**src/rtl/proc_mem_port_arbiter_pkg.sv**
```systemverilog
// Shared memory-message types for the 4-byte processor/memory val/rdy interfaces.
package proc_mem_port_arbiter_pkg;

   typedef struct packed {
      logic [2:0]  type_;
      logic [7:0]  opaque;
      logic [31:0] addr;
      logic [1:0]  len;
      logic [31:0] data;
   } mem_req_4B_t;

   typedef struct packed {
      logic [2:0]  type_;
      logic [7:0]  opaque;
      logic [1:0]  test;
      logic [1:0]  len;
      logic [31:0] data;
   } mem_resp_4B_t;

endpackage

```
**src/rtl/proc_mem_arb_route_fifo.sv**
```systemverilog
// In-order queue of 1-bit port IDs; a separate count tells full from empty.
module proc_mem_arb_route_fifo #(
   parameter int p_depth = 4
) (
   input  logic                     clk,
   input  logic                     reset,
   input  logic                     enq_en,
   input  logic                     enq_data,
   input  logic                     deq_en,
   output logic                     head,
   output logic                     full,
   output logic                     empty,
   output logic [$clog2(p_depth):0] count
);

   localparam int AW = $clog2(p_depth);
   localparam int CW = AW + 1;
   localparam logic [CW-1:0] FULL_CNT = CW'(p_depth);

   logic          mem [p_depth];
   logic [AW-1:0] wr_ptr;
   logic [AW-1:0] rd_ptr;
   logic [CW-1:0] cnt;
   logic          do_enq;
   logic          do_deq;

   assign full   = (cnt == FULL_CNT);
   assign empty  = (cnt == '0);
   assign do_enq = enq_en & ~full;
   assign do_deq = deq_en & ~empty;
   assign head   = mem[rd_ptr];
   assign count  = cnt;

   always_ff @(posedge clk) begin
      if (do_enq) mem[wr_ptr] <= enq_data;
   end

   // Depth is a power of two, so pointers wrap by natural overflow.
   always_ff @(posedge clk or negedge reset) begin
      if (!reset) begin
         wr_ptr <= '0;
         rd_ptr <= '0;
         cnt    <= '0;
      end else begin
         if (do_enq) wr_ptr <= wr_ptr + AW'(1);
         if (do_deq) rd_ptr <= rd_ptr + AW'(1);
         case ({do_enq, do_deq})
            2'b10:   cnt <= cnt + CW'(1);
            2'b01:   cnt <= cnt - CW'(1);
            default: cnt <= cnt;
         endcase
      end
   end

endmodule

```
**src/rtl/proc_mem_port_arbiter.sv**
```systemverilog
// Round-robin sharing of one memory port between imem and dmem, with
// responses steered back to their requester through an in-order route queue.
module proc_mem_port_arbiter
   import proc_mem_port_arbiter_pkg::*;
#(
   parameter int p_max_inflight = 4
) (
   input  logic                            clk,
   input  logic                            reset,
   input  logic                            imemreq_val,
   output logic                            imemreq_rdy,
   input  mem_req_4B_t                     imemreq_msg,
   input  logic                            dmemreq_val,
   output logic                            dmemreq_rdy,
   input  mem_req_4B_t                     dmemreq_msg,
   output logic                            imemresp_val,
   input  logic                            imemresp_rdy,
   output mem_resp_4B_t                    imemresp_msg,
   output logic                            dmemresp_val,
   input  logic                            dmemresp_rdy,
   output mem_resp_4B_t                    dmemresp_msg,
   output logic                            memreq_val,
   input  logic                            memreq_rdy,
   output mem_req_4B_t                     memreq_msg,
   input  logic                            memresp_val,
   output logic                            memresp_rdy,
   input  mem_resp_4B_t                    memresp_msg,
   output logic [$clog2(p_max_inflight):0] inflight
);

   localparam logic IMEM = 1'b0;
   localparam logic DMEM = 1'b1;

   // val/rdy: a transfer happens in any cycle where both are high; no val
   // output here depends on the rdy of its own channel.

   logic prio;
   logic sel;
   logic any_val;
   logic full;
   logic empty;
   logic head;
   logic req_fire;
   logic resp_fire;

   always_comb begin
      if (imemreq_val && dmemreq_val) sel = prio;
      else if (dmemreq_val)           sel = DMEM;
      else                            sel = IMEM;
   end

   assign any_val     = imemreq_val | dmemreq_val;
   assign memreq_val  = any_val & ~full;
   assign memreq_msg  = !any_val ? '0 : (sel == DMEM) ? dmemreq_msg : imemreq_msg;
   assign imemreq_rdy = (sel == IMEM) & memreq_rdy & ~full;
   assign dmemreq_rdy = (sel == DMEM) & memreq_rdy & ~full;
   assign req_fire    = memreq_val & memreq_rdy;
   assign resp_fire   = memresp_val & memresp_rdy;

   // An empty queue means any response is stray: accept it and drop it.
   always_comb begin
      imemresp_val = 1'b0;
      imemresp_msg = '0;
      dmemresp_val = 1'b0;
      dmemresp_msg = '0;
      memresp_rdy  = 1'b1;
      if (!empty) begin
         if (head == DMEM) begin
            dmemresp_val = memresp_val;
            dmemresp_msg = memresp_msg;
            memresp_rdy  = dmemresp_rdy;
         end else begin
            imemresp_val = memresp_val;
            imemresp_msg = memresp_msg;
            memresp_rdy  = imemresp_rdy;
         end
      end
   end

   always_ff @(posedge clk or negedge reset) begin
      if (!reset)        prio <= IMEM;
      else if (req_fire) prio <= ~sel;
   end

   proc_mem_arb_route_fifo #(.p_depth(p_max_inflight)) u_route_fifo (
      .clk      (clk),
      .reset    (reset),
      .enq_en   (req_fire),
      .enq_data (sel),
      .deq_en   (resp_fire),
      .head     (head),
      .full     (full),
      .empty    (empty),
      .count    (inflight)
   );

endmodule

```
**config.mk**
```make
export PLATFORM = ihp-sg13g2
export DESIGN_NAME = proc_mem_port_arbiter
export DESIGN_NICKNAME = d
export VERILOG_FILES = /design/src/rtl/proc_mem_port_arbiter_pkg.sv /design/src/rtl/proc_mem_arb_route_fifo.sv /design/src/rtl/proc_mem_port_arbiter.sv
export SDC_FILE = /design/constraint.sdc
export NUM_CORES = 1
export LEC_CHECK = 0
export ABC_AREA = 1
export BUFFER_PORTS_ARGS = -buffer_cell sg13g2_buf_1
export CAP_MARGIN = 20
export CELL_PAD_IN_SITES_DETAIL_PLACEMENT = 0
export CELL_PAD_IN_SITES_GLOBAL_PLACEMENT = 1
export CORE_MARGIN = 22
export CORE_UTILIZATION = 20
export DETAILED_ROUTE_END_ITERATION = 10
export GPL_ROUTABILITY_DRIVEN = 1
export PLACE_DENSITY_LB_ADDON = 0.08
export SLEW_MARGIN = 20
export SYNTH_ARGS = -nofsm -noshare
export SYNTH_HDL_FRONTEND = slang
export SYNTH_SLANG_ARGS = --single-unit
```
**constraint.sdc**
```tcl
create_clock -name clk -period 1.25 [get_ports clk]
set_clock_uncertainty 0.05 [all_clocks]
set_input_delay 0.25 -clock clk [delete_from_list [all_inputs] [get_ports clk]]
set_output_delay 0.25 -clock clk [all_outputs]
set_load 0.02 [all_outputs]
```
==> flow_metrics.tcl, run 1 <==
set metrics [dict create \
    outcome "complete, but fails checks" \
    violations "setup timing" \
    cts_buffer_depth 2 \
    grt_pass1_wl_um 38700 \
    max_freq_ghz 0.714 \
    hold_class "reg2reg" \
    worstHoldStart "u_route_fifo.wr_ptr[0]$_DFFE_PN0P_" \
    worstMarginPinSlew_ps 265 \
    synthDistinctLibCells 20 \
    viasPerCell 4.91 \
    r2r_start "u_route_fifo.rd_ptr[0]$_DFFE_PN0P_" \
    sw_frac_of_total_pct 45.6 \
    ys_ff_latch 12 \
    grt_max_degree 9 \
    slew_violations 0 \
    core_um2 21900 \
    drv_cap 0 \
    fin_ws_ps -150 \
    metal3_usage_pct 16.0 \
    start_kind "flip-flop" \
    ant_nets 0 \
    die_area_um2 37300 \
    relSlewSlack_pct 89.4 \
    critPathMostFrequentCell "buf_16" \
    drv_fanout 0 \
    syn2layout_area_growth_pct 145 \
    cts_root_buf "buf_8" \
    power_frac_seq_pct 9.4 \
    vias 4827 \
    fin_cells 983 \
    num_tap_cells 0 \
    p_sw_uw 4140 \
    p_leak_uw 0.781 \
    grt_setup_unrepaired "true" \
    min_period_ps 1400 \
    gr-total-overflow 0 \
    stdcell_area_um2 10900 \
    seq_area_frac_synth_pct 13.2 \
    nets 1194 \
    synth_warnings 1 \
    h-tree-depth 1 \
    cp-startpoint "u_route_fifo.rd_ptr[0]$_DFFE_PN0P_" \
    arrival_ps 1100 \
    worstPathCellList "nand2_1, nand3_1, nand2_2, buf_8, buf_16, buf_16, buf_16, nor3_2, buf_2" \
    postPlaceCellArea_um2 8070 \
    netlist_instances 499 \
    start_util_pct 20.3 \
    worstSetupPathType "reg2out" \
    vdd_ir_drop_max_v 0.0128 \
    layout-drive-gt1-share_pct 36.3 \
    syn_avg_cell_area_um2 8.91 \
    cts-buffers-inserted 3 \
    cp_slowest_stage_delay_ps 210 \
    drtIter0Drc 159 \
    p_per_area_nw_per_um2 832 \
    cp.required_ps 950 \
    endpoint_kind "output pin" \
    postLayoutCoreUtil_pct 49.7 \
    combPwrFrac_pct 87.6 \
    top_usage_layer "Metal2" \
    worst-path-max-fanout 8 \
    clk_latency_ps 130 \
    grt_pass1_vias 4988 \
    synth_top_flop_cell "dfrbpq_1" \
    grt_usage_pct 9.42 \
    io_pins 389 \
    drt_first_pass_iters 4 \
    hold_viol_final 0 \
    clkTransAtPathRegs_ps 30 \
    netlist_area_um2 4450 \
    rows 39 \
    drc 0 \
    cts_sinks 12 \
    dp_cells 955 \
    post-dp-hpwl_um 24400 \
    n_antenna_cell 0 \
    final-setup-viol-count 150 \
    io_buffers 388 \
    use_metal2_pct 22.2 \
    die_x_um 193 \
    fillers 1416 \
    power_frac_clock_pct 3.0 \
    antenna_found_initial 0 \
    internal_power_uw 4930 \
    wl_per_cell_um 28.4 \
    cts_tree "done" \
    cts_hold_buffers 0 \
    die_h_um 193 \
    wirelength_um 28000 \
    slowest_stage "dfrbpq_2" \
    place_congestion 0.687 \
    period_share_pct 112 \
    grt_util_metal4_pct 0.0976 \
]
-- what timing repair did --
| action | CTS | global route |
|---|---|---|
| pin swaps | 12 | 21 |
| gates resized for setup | 310 | 106 |
| setup endpoints to repair | 181 | 183 |
| setup buffers | 15 | 18 |
-- area by class of cell --
type,instances,area [um2],share of cell area (%)
Tie cell,4,29.0,0.266
Sequential cell,12,590,5.41
Clock buffer,3,70.8,0.649
Inverter,137,767,7.04
Timing Repair Buffer,524,6210,56.9
Multi-Input combinational cell,303,3240,29.7
-- layer usage --
layer / wire length [um] / share of wire [%] / vias up
Metal2: 13900 / 50 / 2189
Metal3: 13500 / 48 / 60
Metal4: 552 / 2.0 / 0
Metal1: - / - / 2578
Metal5: 0 / 0 / -
-- metrics by stage --
stage	TNS [ps]	setup slack, ps	hold WS (ps)	total power, uW
6_report	-9290	-150	235	9080
5_1_grt	-22540	-229	255	9560
4_1_cts	-9550	-134	241	7850
3_5_place_dp	-23950	-296	233	6070
3_3_place_gp	-12230	-184	223	6060
2_1_floorplan	-364	-18.2	210	3560
-- power by group through the flow --
stage          Combinational, uW  Sequential (uW)  Clock, uW
2_1_floorplan               2690              873          0
3_3_place_gp                5210              846          0
3_5_place_dp                5220              851          0
4_1_cts                     6710              857        277
5_1_grt                     8400              872        292
6_report                    7950              853        273
-- logic make-up (layout without fill, tap and decap cells) --
kind of cell              after synthesis  after routing  synth area share [%]
xor gates and xnor gates                6              6                  1.96
AOI/OAI and AO/OA                      85             85                  17.4
other                                   1              4                 0.163
DFF                                    12             12                  13.2
buffers and inverters                 183            664                  24.6
and+or+nand+nor                       212            212                  42.7
-- worst max-delay path: cells and delay by family (launching register included) --
kind                   cells  cell delay, ps
DFF                        1             210
buffers and inverters      5             470
and+or+nand+nor            4             280
-- worst paths after layout --
path / cells past startpoint / slack, ps / endpoint
worst max-delay path: 9 / -150 / dmemresp_msg[46]
worst min-delay path: 1 / 240 / u_route_fifo.wr_ptr[0]$_DFFE_PN0P_
worst max register to register: 13 / -60 / u_route_fifo.rd_ptr[1]$_DFFE_PN0P_
worst min register to register: 1 / 240 / u_route_fifo.wr_ptr[0]$_DFFE_PN0P_
max in group asynchronous: 1 / 660 / prio$_DFFE_PN0P_
min in group asynchronous: 1 / 470 / u_route_fifo.rd_ptr[0]$_DFFE_PN0P_
-- cell usage after synthesis (2+ instances only) --
cell      instances  area [um2]
dfrbpq_1         12         588
o21ai_1          82         744
nand2_2           4        43.5
buf_2             6        54.4
nor3_1           94         853
xnor2_1           6        87.1
inv_1           136         740
buf_1            40         290
nor2_1            5        36.3
nor2b_1           3        27.2
nand2_1          18         131
nand3_1          84         762
a21oi_1           2        18.1
-- registers in the layout, summed over array words and instances, names as in the netlist --
signal	flops
u_route_fifo.count	3
u_route_fifo.rd_ptr	2
u_route_fifo.mem	4
prio	1
u_route_fifo.wr_ptr	2
-- cell usage in the layout (no fill, tap or decap), drive strengths merged --
| cell | Yosys | layout |
|---|---|---|
| xnor2 | 6 | 6 |
| o21ai | 82 | 82 |
| a22oi | 1 | 1 |
| nand3 | 84 | 84 |
| a21oi | 2 | 2 |
| and3 | 1 | 1 |
| dfrbpq | 12 | 12 |
| inv | 137 | 137 |
| nor2b | 4 | 4 |
| buf | 46 | 527 |
| nand4 | 1 | 1 |
| nor3 | 94 | 94 |
| tiehi | 1 | 4 |
| nor2 | 6 | 6 |
| nand2 | 22 | 22 |
No activity file was read; power rests on OpenSTA's default activity.
==> inputs of run 2 (changes only) <==
--- a/config.mk
+++ b/config.mk
@@ -10,7 +10,7 @@
 export CAP_MARGIN = 20
 export CELL_PAD_IN_SITES_DETAIL_PLACEMENT = 0
 export CELL_PAD_IN_SITES_GLOBAL_PLACEMENT = 1
-export CORE_MARGIN = 22
+export CORE_MARGIN = 35
 export CORE_UTILIZATION = 20
 export DETAILED_ROUTE_END_ITERATION = 10
 export GPL_ROUTABILITY_DRIVEN = 1
==> flow_metrics.tcl, run 2 (synthesized netlist as in run 1, its figures left out) <==
set metrics [dict create \
    outcome "complete, but fails checks" \
    violations "setup timing" \
    grt_usage_pct 8.66 \
    hold_depth 1 \
    mostFrequentLayoutCells "277 x buf_1, 187 x buf_2, 132 x inv_1" \
    cts_tree "done" \
    regMostFlops "u_route_fifo.mem" \
    cp.required_ps 950 \
    power_frac_clock_pct 2.9 \
    p_leak_uw 0.730 \
    drtIter0Drc 290 \
    cts_buffer_depth 2 \
    grt_max_degree 9 \
    cts_hold_buffers 0 \
    worst-path-max-fanout 6 \
    wl_per_cell_um 33.2 \
    drc 0 \
    reg2reg_depth 16 \
    drv_fanout 0 \
    path_delay_family "buffers and inverters" \
    die_area_um2 48000 \
    critPathMostFrequentCell "buf_8" \
    combPwrFrac_pct 88.2 \
    hold_class "reg2reg" \
    min_period_ps 1380 \
    layout-drive-gt1-share_pct 38.3 \
    relSlewSlack_pct 90.4 \
    place_congestion 0.646 \
    io_pins 389 \
    nets 1219 \
    start_util_pct 20.8 \
    core_um2 21400 \
    fillers 1345 \
    dp_cells 958 \
    slew_violations 0 \
    largest_register_ffs 4 \
    power_frac_seq_pct 8.9 \
    internal_power_uw 5130 \
    clk_latency_ps 130 \
    worstSetupPathType "reg2out" \
    fin_ws_ps -133 \
    io_buffers 388 \
    syn2layout_area_growth_pct 153 \
    n_antenna_cell 0 \
    vias 4953 \
    final_common_cell "buf_1" \
    endpoint_kind "output pin" \
    grt_pass1_wl_um 44500 \
    sw_frac_of_total_pct 46.4 \
    drt_first_pass_iters 4 \
    fin_cells 1008 \
    antenna_found_initial 0 \
    cts_root_buf "buf_8" \
    dp_worst_setup_slack_ps -180 \
    drv_cap 0 \
    vdd_ir_drop_max_v 0.0248 \
    wirelength_um 33500 \
    post-dp-hpwl_um 29100 \
    h-tree-depth 1 \
    hold_viol_final 0 \
    viasPerCell 4.91 \
    start_kind "flip-flop" \
    cts_sinks 12 \
    ant_nets 0 \
    p_sw_uw 4440 \
    cp_slowest_stage_delay_ps 220 \
    num_tap_cells 0 \
    cts-buffers-inserted 3 \
    period_share_pct 111 \
    p_per_area_nw_per_um2 850 \
    postLayoutCoreUtil_pct 52.7 \
    max_freq_ghz 0.723 \
    die_h_um 219 \
    slowest_stage "dfrbpq_2" \
    grt_pass1_vias 4967 \
    tns_ps -10820 \
    rows 38 \
    gr-total-overflow 0 \
    path_depth 8 \
    worstPathCellList "nand2_1, nand3_1, nand2_2, buf_8, buf_16, buf_8, nor3_1, buf_2" \
    arrival_ps 1080 \
    die_x_um 219 \
    path_buf_inv 4 \
    final-setup-viol-count 156 \
    worstMarginPinSlew_ps 240 \
    clkTransAtPathRegs_ps 30 \
    grt_setup_unrepaired "true" \
]
## run 2: cell type report
cell class              count  area, um2  area share, %
tie cells                   4       29.0          0.258
multi-input cells         303       3440           30.5
inverters                 137        769           6.83
repair buffers            549       6360           56.5
clock buffers               3       70.8          0.628
flip-flops and latches     12        591           5.25
## run 2: per-layer routing
metal / share of wire [%] / GRT usage (%) / wire length (um)
Metal2: 50 / 20.4 / 16900
Metal3: 48 / 14.7 / 16000
Metal5: 0 / 0 / 0
Metal4: 1.7 / 0 / 577
## run 2: power groups by stage
stage	clock network, uW	registers, uW	logic, uW
floorplan	0	873	2690
global placement	0	848	5410
detailed placement	0	849	5400
CTS	281	857	7980
global route	299	876	8940
finish	275	857	8440
## run 2: what timing repair did
| action | 4_1_cts | 5_1_grt |
|---|---|---|
| pin swaps | 15 | 30 |
| setup buffers | 48 | 22 |
| hold endpoints to repair | 0 | 0 |
| gates resized for setup | 404 | 56 |
| cloned | 0 | 0 |
| endpoints found under the setup margin | 180 | 182 |
## run 2: final timing paths
kind | start | end | slack, ps
min in group asynchronous | reset | u_route_fifo.count[1]$_DFFE_PN0P_ | 440
hold reg to reg | u_route_fifo.wr_ptr[0]$_DFFE_PN0P_ | u_route_fifo.wr_ptr[0]$_DFFE_PN0P_ | 240
hold / removal | u_route_fifo.wr_ptr[0]$_DFFE_PN0P_ | u_route_fifo.wr_ptr[0]$_DFFE_PN0P_ | 240
setup / recovery | u_route_fifo.rd_ptr[0]$_DFFE_PN0P_ | dmemresp_msg[31] | -130
setup reg to reg | prio$_DFFE_PN0P_ | prio$_DFFE_PN0P_ | -90
max in group asynchronous | reset | u_route_fifo.wr_ptr[1]$_DFFE_PN0P_ | 690
## run 2: per-stage QoR
| stage | total power (uW) | area, um2 | hold WS (ps) |
|---|---|---|---|
| after floorplan | 3560 | 4470 | 210 |
| after global placement | 6260 | 8100 | 223 |
| after detailed placement | 6250 | 8100 | 232 |
| after CTS | 9120 | 10700 | 244 |
| after global routing | 10100 | 11300 | 261 |
| final | 9580 | 11300 | 241 |
==> inputs of run 3 (changes only) <==
==> constraint.sdc (replaced) <==
create_clock -name clk -period 1.25 [get_ports clk]
set_clock_uncertainty 0.05 [all_clocks]
set_input_delay 0.0625 -clock clk [delete_from_list [all_inputs] [get_ports clk]]
set_output_delay 0.0625 -clock clk [all_outputs]
set_load 0.02 [all_outputs]
==> flow_metrics.tcl, run 3 (synthesized netlist as in run 1, its figures left out) <==
set metrics [dict create \
    gr-total-overflow 0 \
    hold_viol_final 0 \
    rrSetupSlack_ps 30 \
    cts_tree "done" \
    min_period_ps 1220 \
    start_kind "flip-flop" \
    worst-path-max-fanout 5 \
    grt_max_degree 9 \
    layout-drive-gt1-share_pct 22.4 \
    slew_violations 0 \
    clkTransAtPathRegs_ps 30 \
    drv_cap 0 \
    arrival_ps 1160 \
    stdcell_area_um2 8430 \
    p_per_area_nw_per_um2 816 \
    grt_pass1_vias 4671 \
    dp_cells 929 \
    fillers 1536 \
    p_leak_uw 0.831 \
    vdd_ir_drop_max_v 0.00667 \
    fin_cells 945 \
    io_pins 389 \
    regMostFlops "u_route_fifo.mem" \
    worstHoldStart "memreq_rdy" \
    r2r_end "u_route_fifo.count[0]$_DFFE_PN0P_" \
    nets 1156 \
    hold_class "in2reg" \
    drtIter0Drc 272 \
    post-dp-hpwl_um 29200 \
    worstSetupPathType "reg2reg" \
    largest_register_ffs 4 \
    endpoint_kind "flip-flop" \
    n_antenna_cell 0 \
    grt_usage_pct 8.10 \
    worstMarginPinSlew_ps 248 \
    num_tap_cells 0 \
    tns_ps 0 \
    period_share_pct 97.3 \
    core_um2 21400 \
    cts_root_buf "buf_8" \
    drt_first_pass_iters 4 \
    hold_depth 4 \
    wirelength_um 31800 \
    vias 4740 \
    syn2layout_area_growth_pct 89.5 \
    viasPerCell 5.02 \
    cp.required_ps 1200 \
    cp-startpoint "u_route_fifo.rd_ptr[0]$_DFFE_PN0P_" \
    ant_nets 0 \
    antenna_found_initial 0 \
    cts_buffer_depth 2 \
    wl_per_cell_um 33.6 \
    final_common_cell "buf_1" \
    drv_fanout 0 \
    outcome "finished, final reports clean" \
    drc 0 \
    postPlaceCellArea_um2 7680 \
    place_congestion 0.648 \
    cts_sinks 12 \
    die_area_um2 48000 \
    die_h_um 219 \
    mostFrequentLayoutCells "327 x buf_1, 141 x buf_2, 132 x inv_1" \
    max_freq_ghz 0.822 \
    cts-buffers-inserted 3 \
    hold_ws_ps 149 \
    reg2reg_depth 11 \
    die_x_um 219 \
    start_util_pct 20.8 \
    min_to "u_route_fifo.wr_ptr[1]$_DFFE_PN0P_" \
    grt_pass1_wl_um 41200 \
    relSlewSlack_pct 90.1 \
    clk_latency_ps 130 \
    rows 38 \
    h-tree-depth 1 \
    r2r_start "u_route_fifo.rd_ptr[0]$_DFFE_PN0P_" \
    io_buffers 388 \
    final-setup-viol-count 0 \
    grt_setup_unrepaired "true" \
]
[run 3: final cells by class]
class                           instances  area (um2)  area share [%]
Timing Repair Buffer                  486        3970            47.1
Multi-Input combinational cell        303        3010            35.7
Inverter                              137         758            9.00
Sequential cell                        12         593            7.04
Clock buffer                            3        70.8           0.840
Tie cell                                4        29.0           0.345
[run 3: metal layers]
metal | vias up | routed length, um | global-route usage, %
Metal5 | - | 0 | 0
Metal4 | 0 | 689 | 0
Metal3 | 96 | 15800 | 14.6
Metal2 | 2149 | 15300 | 18.1
Metal1 | 2495 | - | -
[run 3: repair_timing]
| action | 4_1_cts | 5_1_grt |
|---|---|---|
| gates resized for setup | 42 | 147 |
| setup buffers | 3 | 10 |
| pin swaps | 1 | 4 |
| gates cloned | 0 | 0 |
| hold buffers | 0 | 0 |
| endpoints found under the setup margin | 79 | 166 |
[run 3: where the power goes]
group | switching (uW) | internal [uW]
registers | 88.0 | 787
logic | 3590 | 2130
clock network | 91.8 | 177
total | 3770 | 3100
[run 3: worst max-delay path by stage]
stage	slack (ps)	endpoint
6_report	30	u_route_fifo.count[0]$_DFFE_PN0P_
5_1_grt	-50	imemresp_msg[32]
3_5_place_dp	40	dmemresp_msg[40]
2_1_floorplan	60	u_route_fifo.count[0]$_DFFE_PN0P_
4_1_cts	0.8	imemresp_msg[39]
3_3_place_gp	100	memreq_msg[9]
[run 3: metrics by stage]
step | setup slack (ps) | power, uW | util [%]
after detailed placement | 42.4 | 5710 | 35.9
after global placement | 97.7 | 5700 | 35.9
after global routing | -45.5 | 7350 | 39.4
after floorplan | 56.0 | 3560 | -
after CTS | 0.796 | 6200 | 36.8
final | 34.1 | 6870 | 39.4
[run 3: critical path, stage by stage, from the launching register on]
cell and delay (ps):
dfrbpq_2 200, inv_4 30, nand2_1 30, nand3_1 110, nand2_2 90, buf_2 100, nand2_2 50, nand3_1 60
nand2_2 100, nand2_2 50, nor2b_2 110, xnor2_1 90
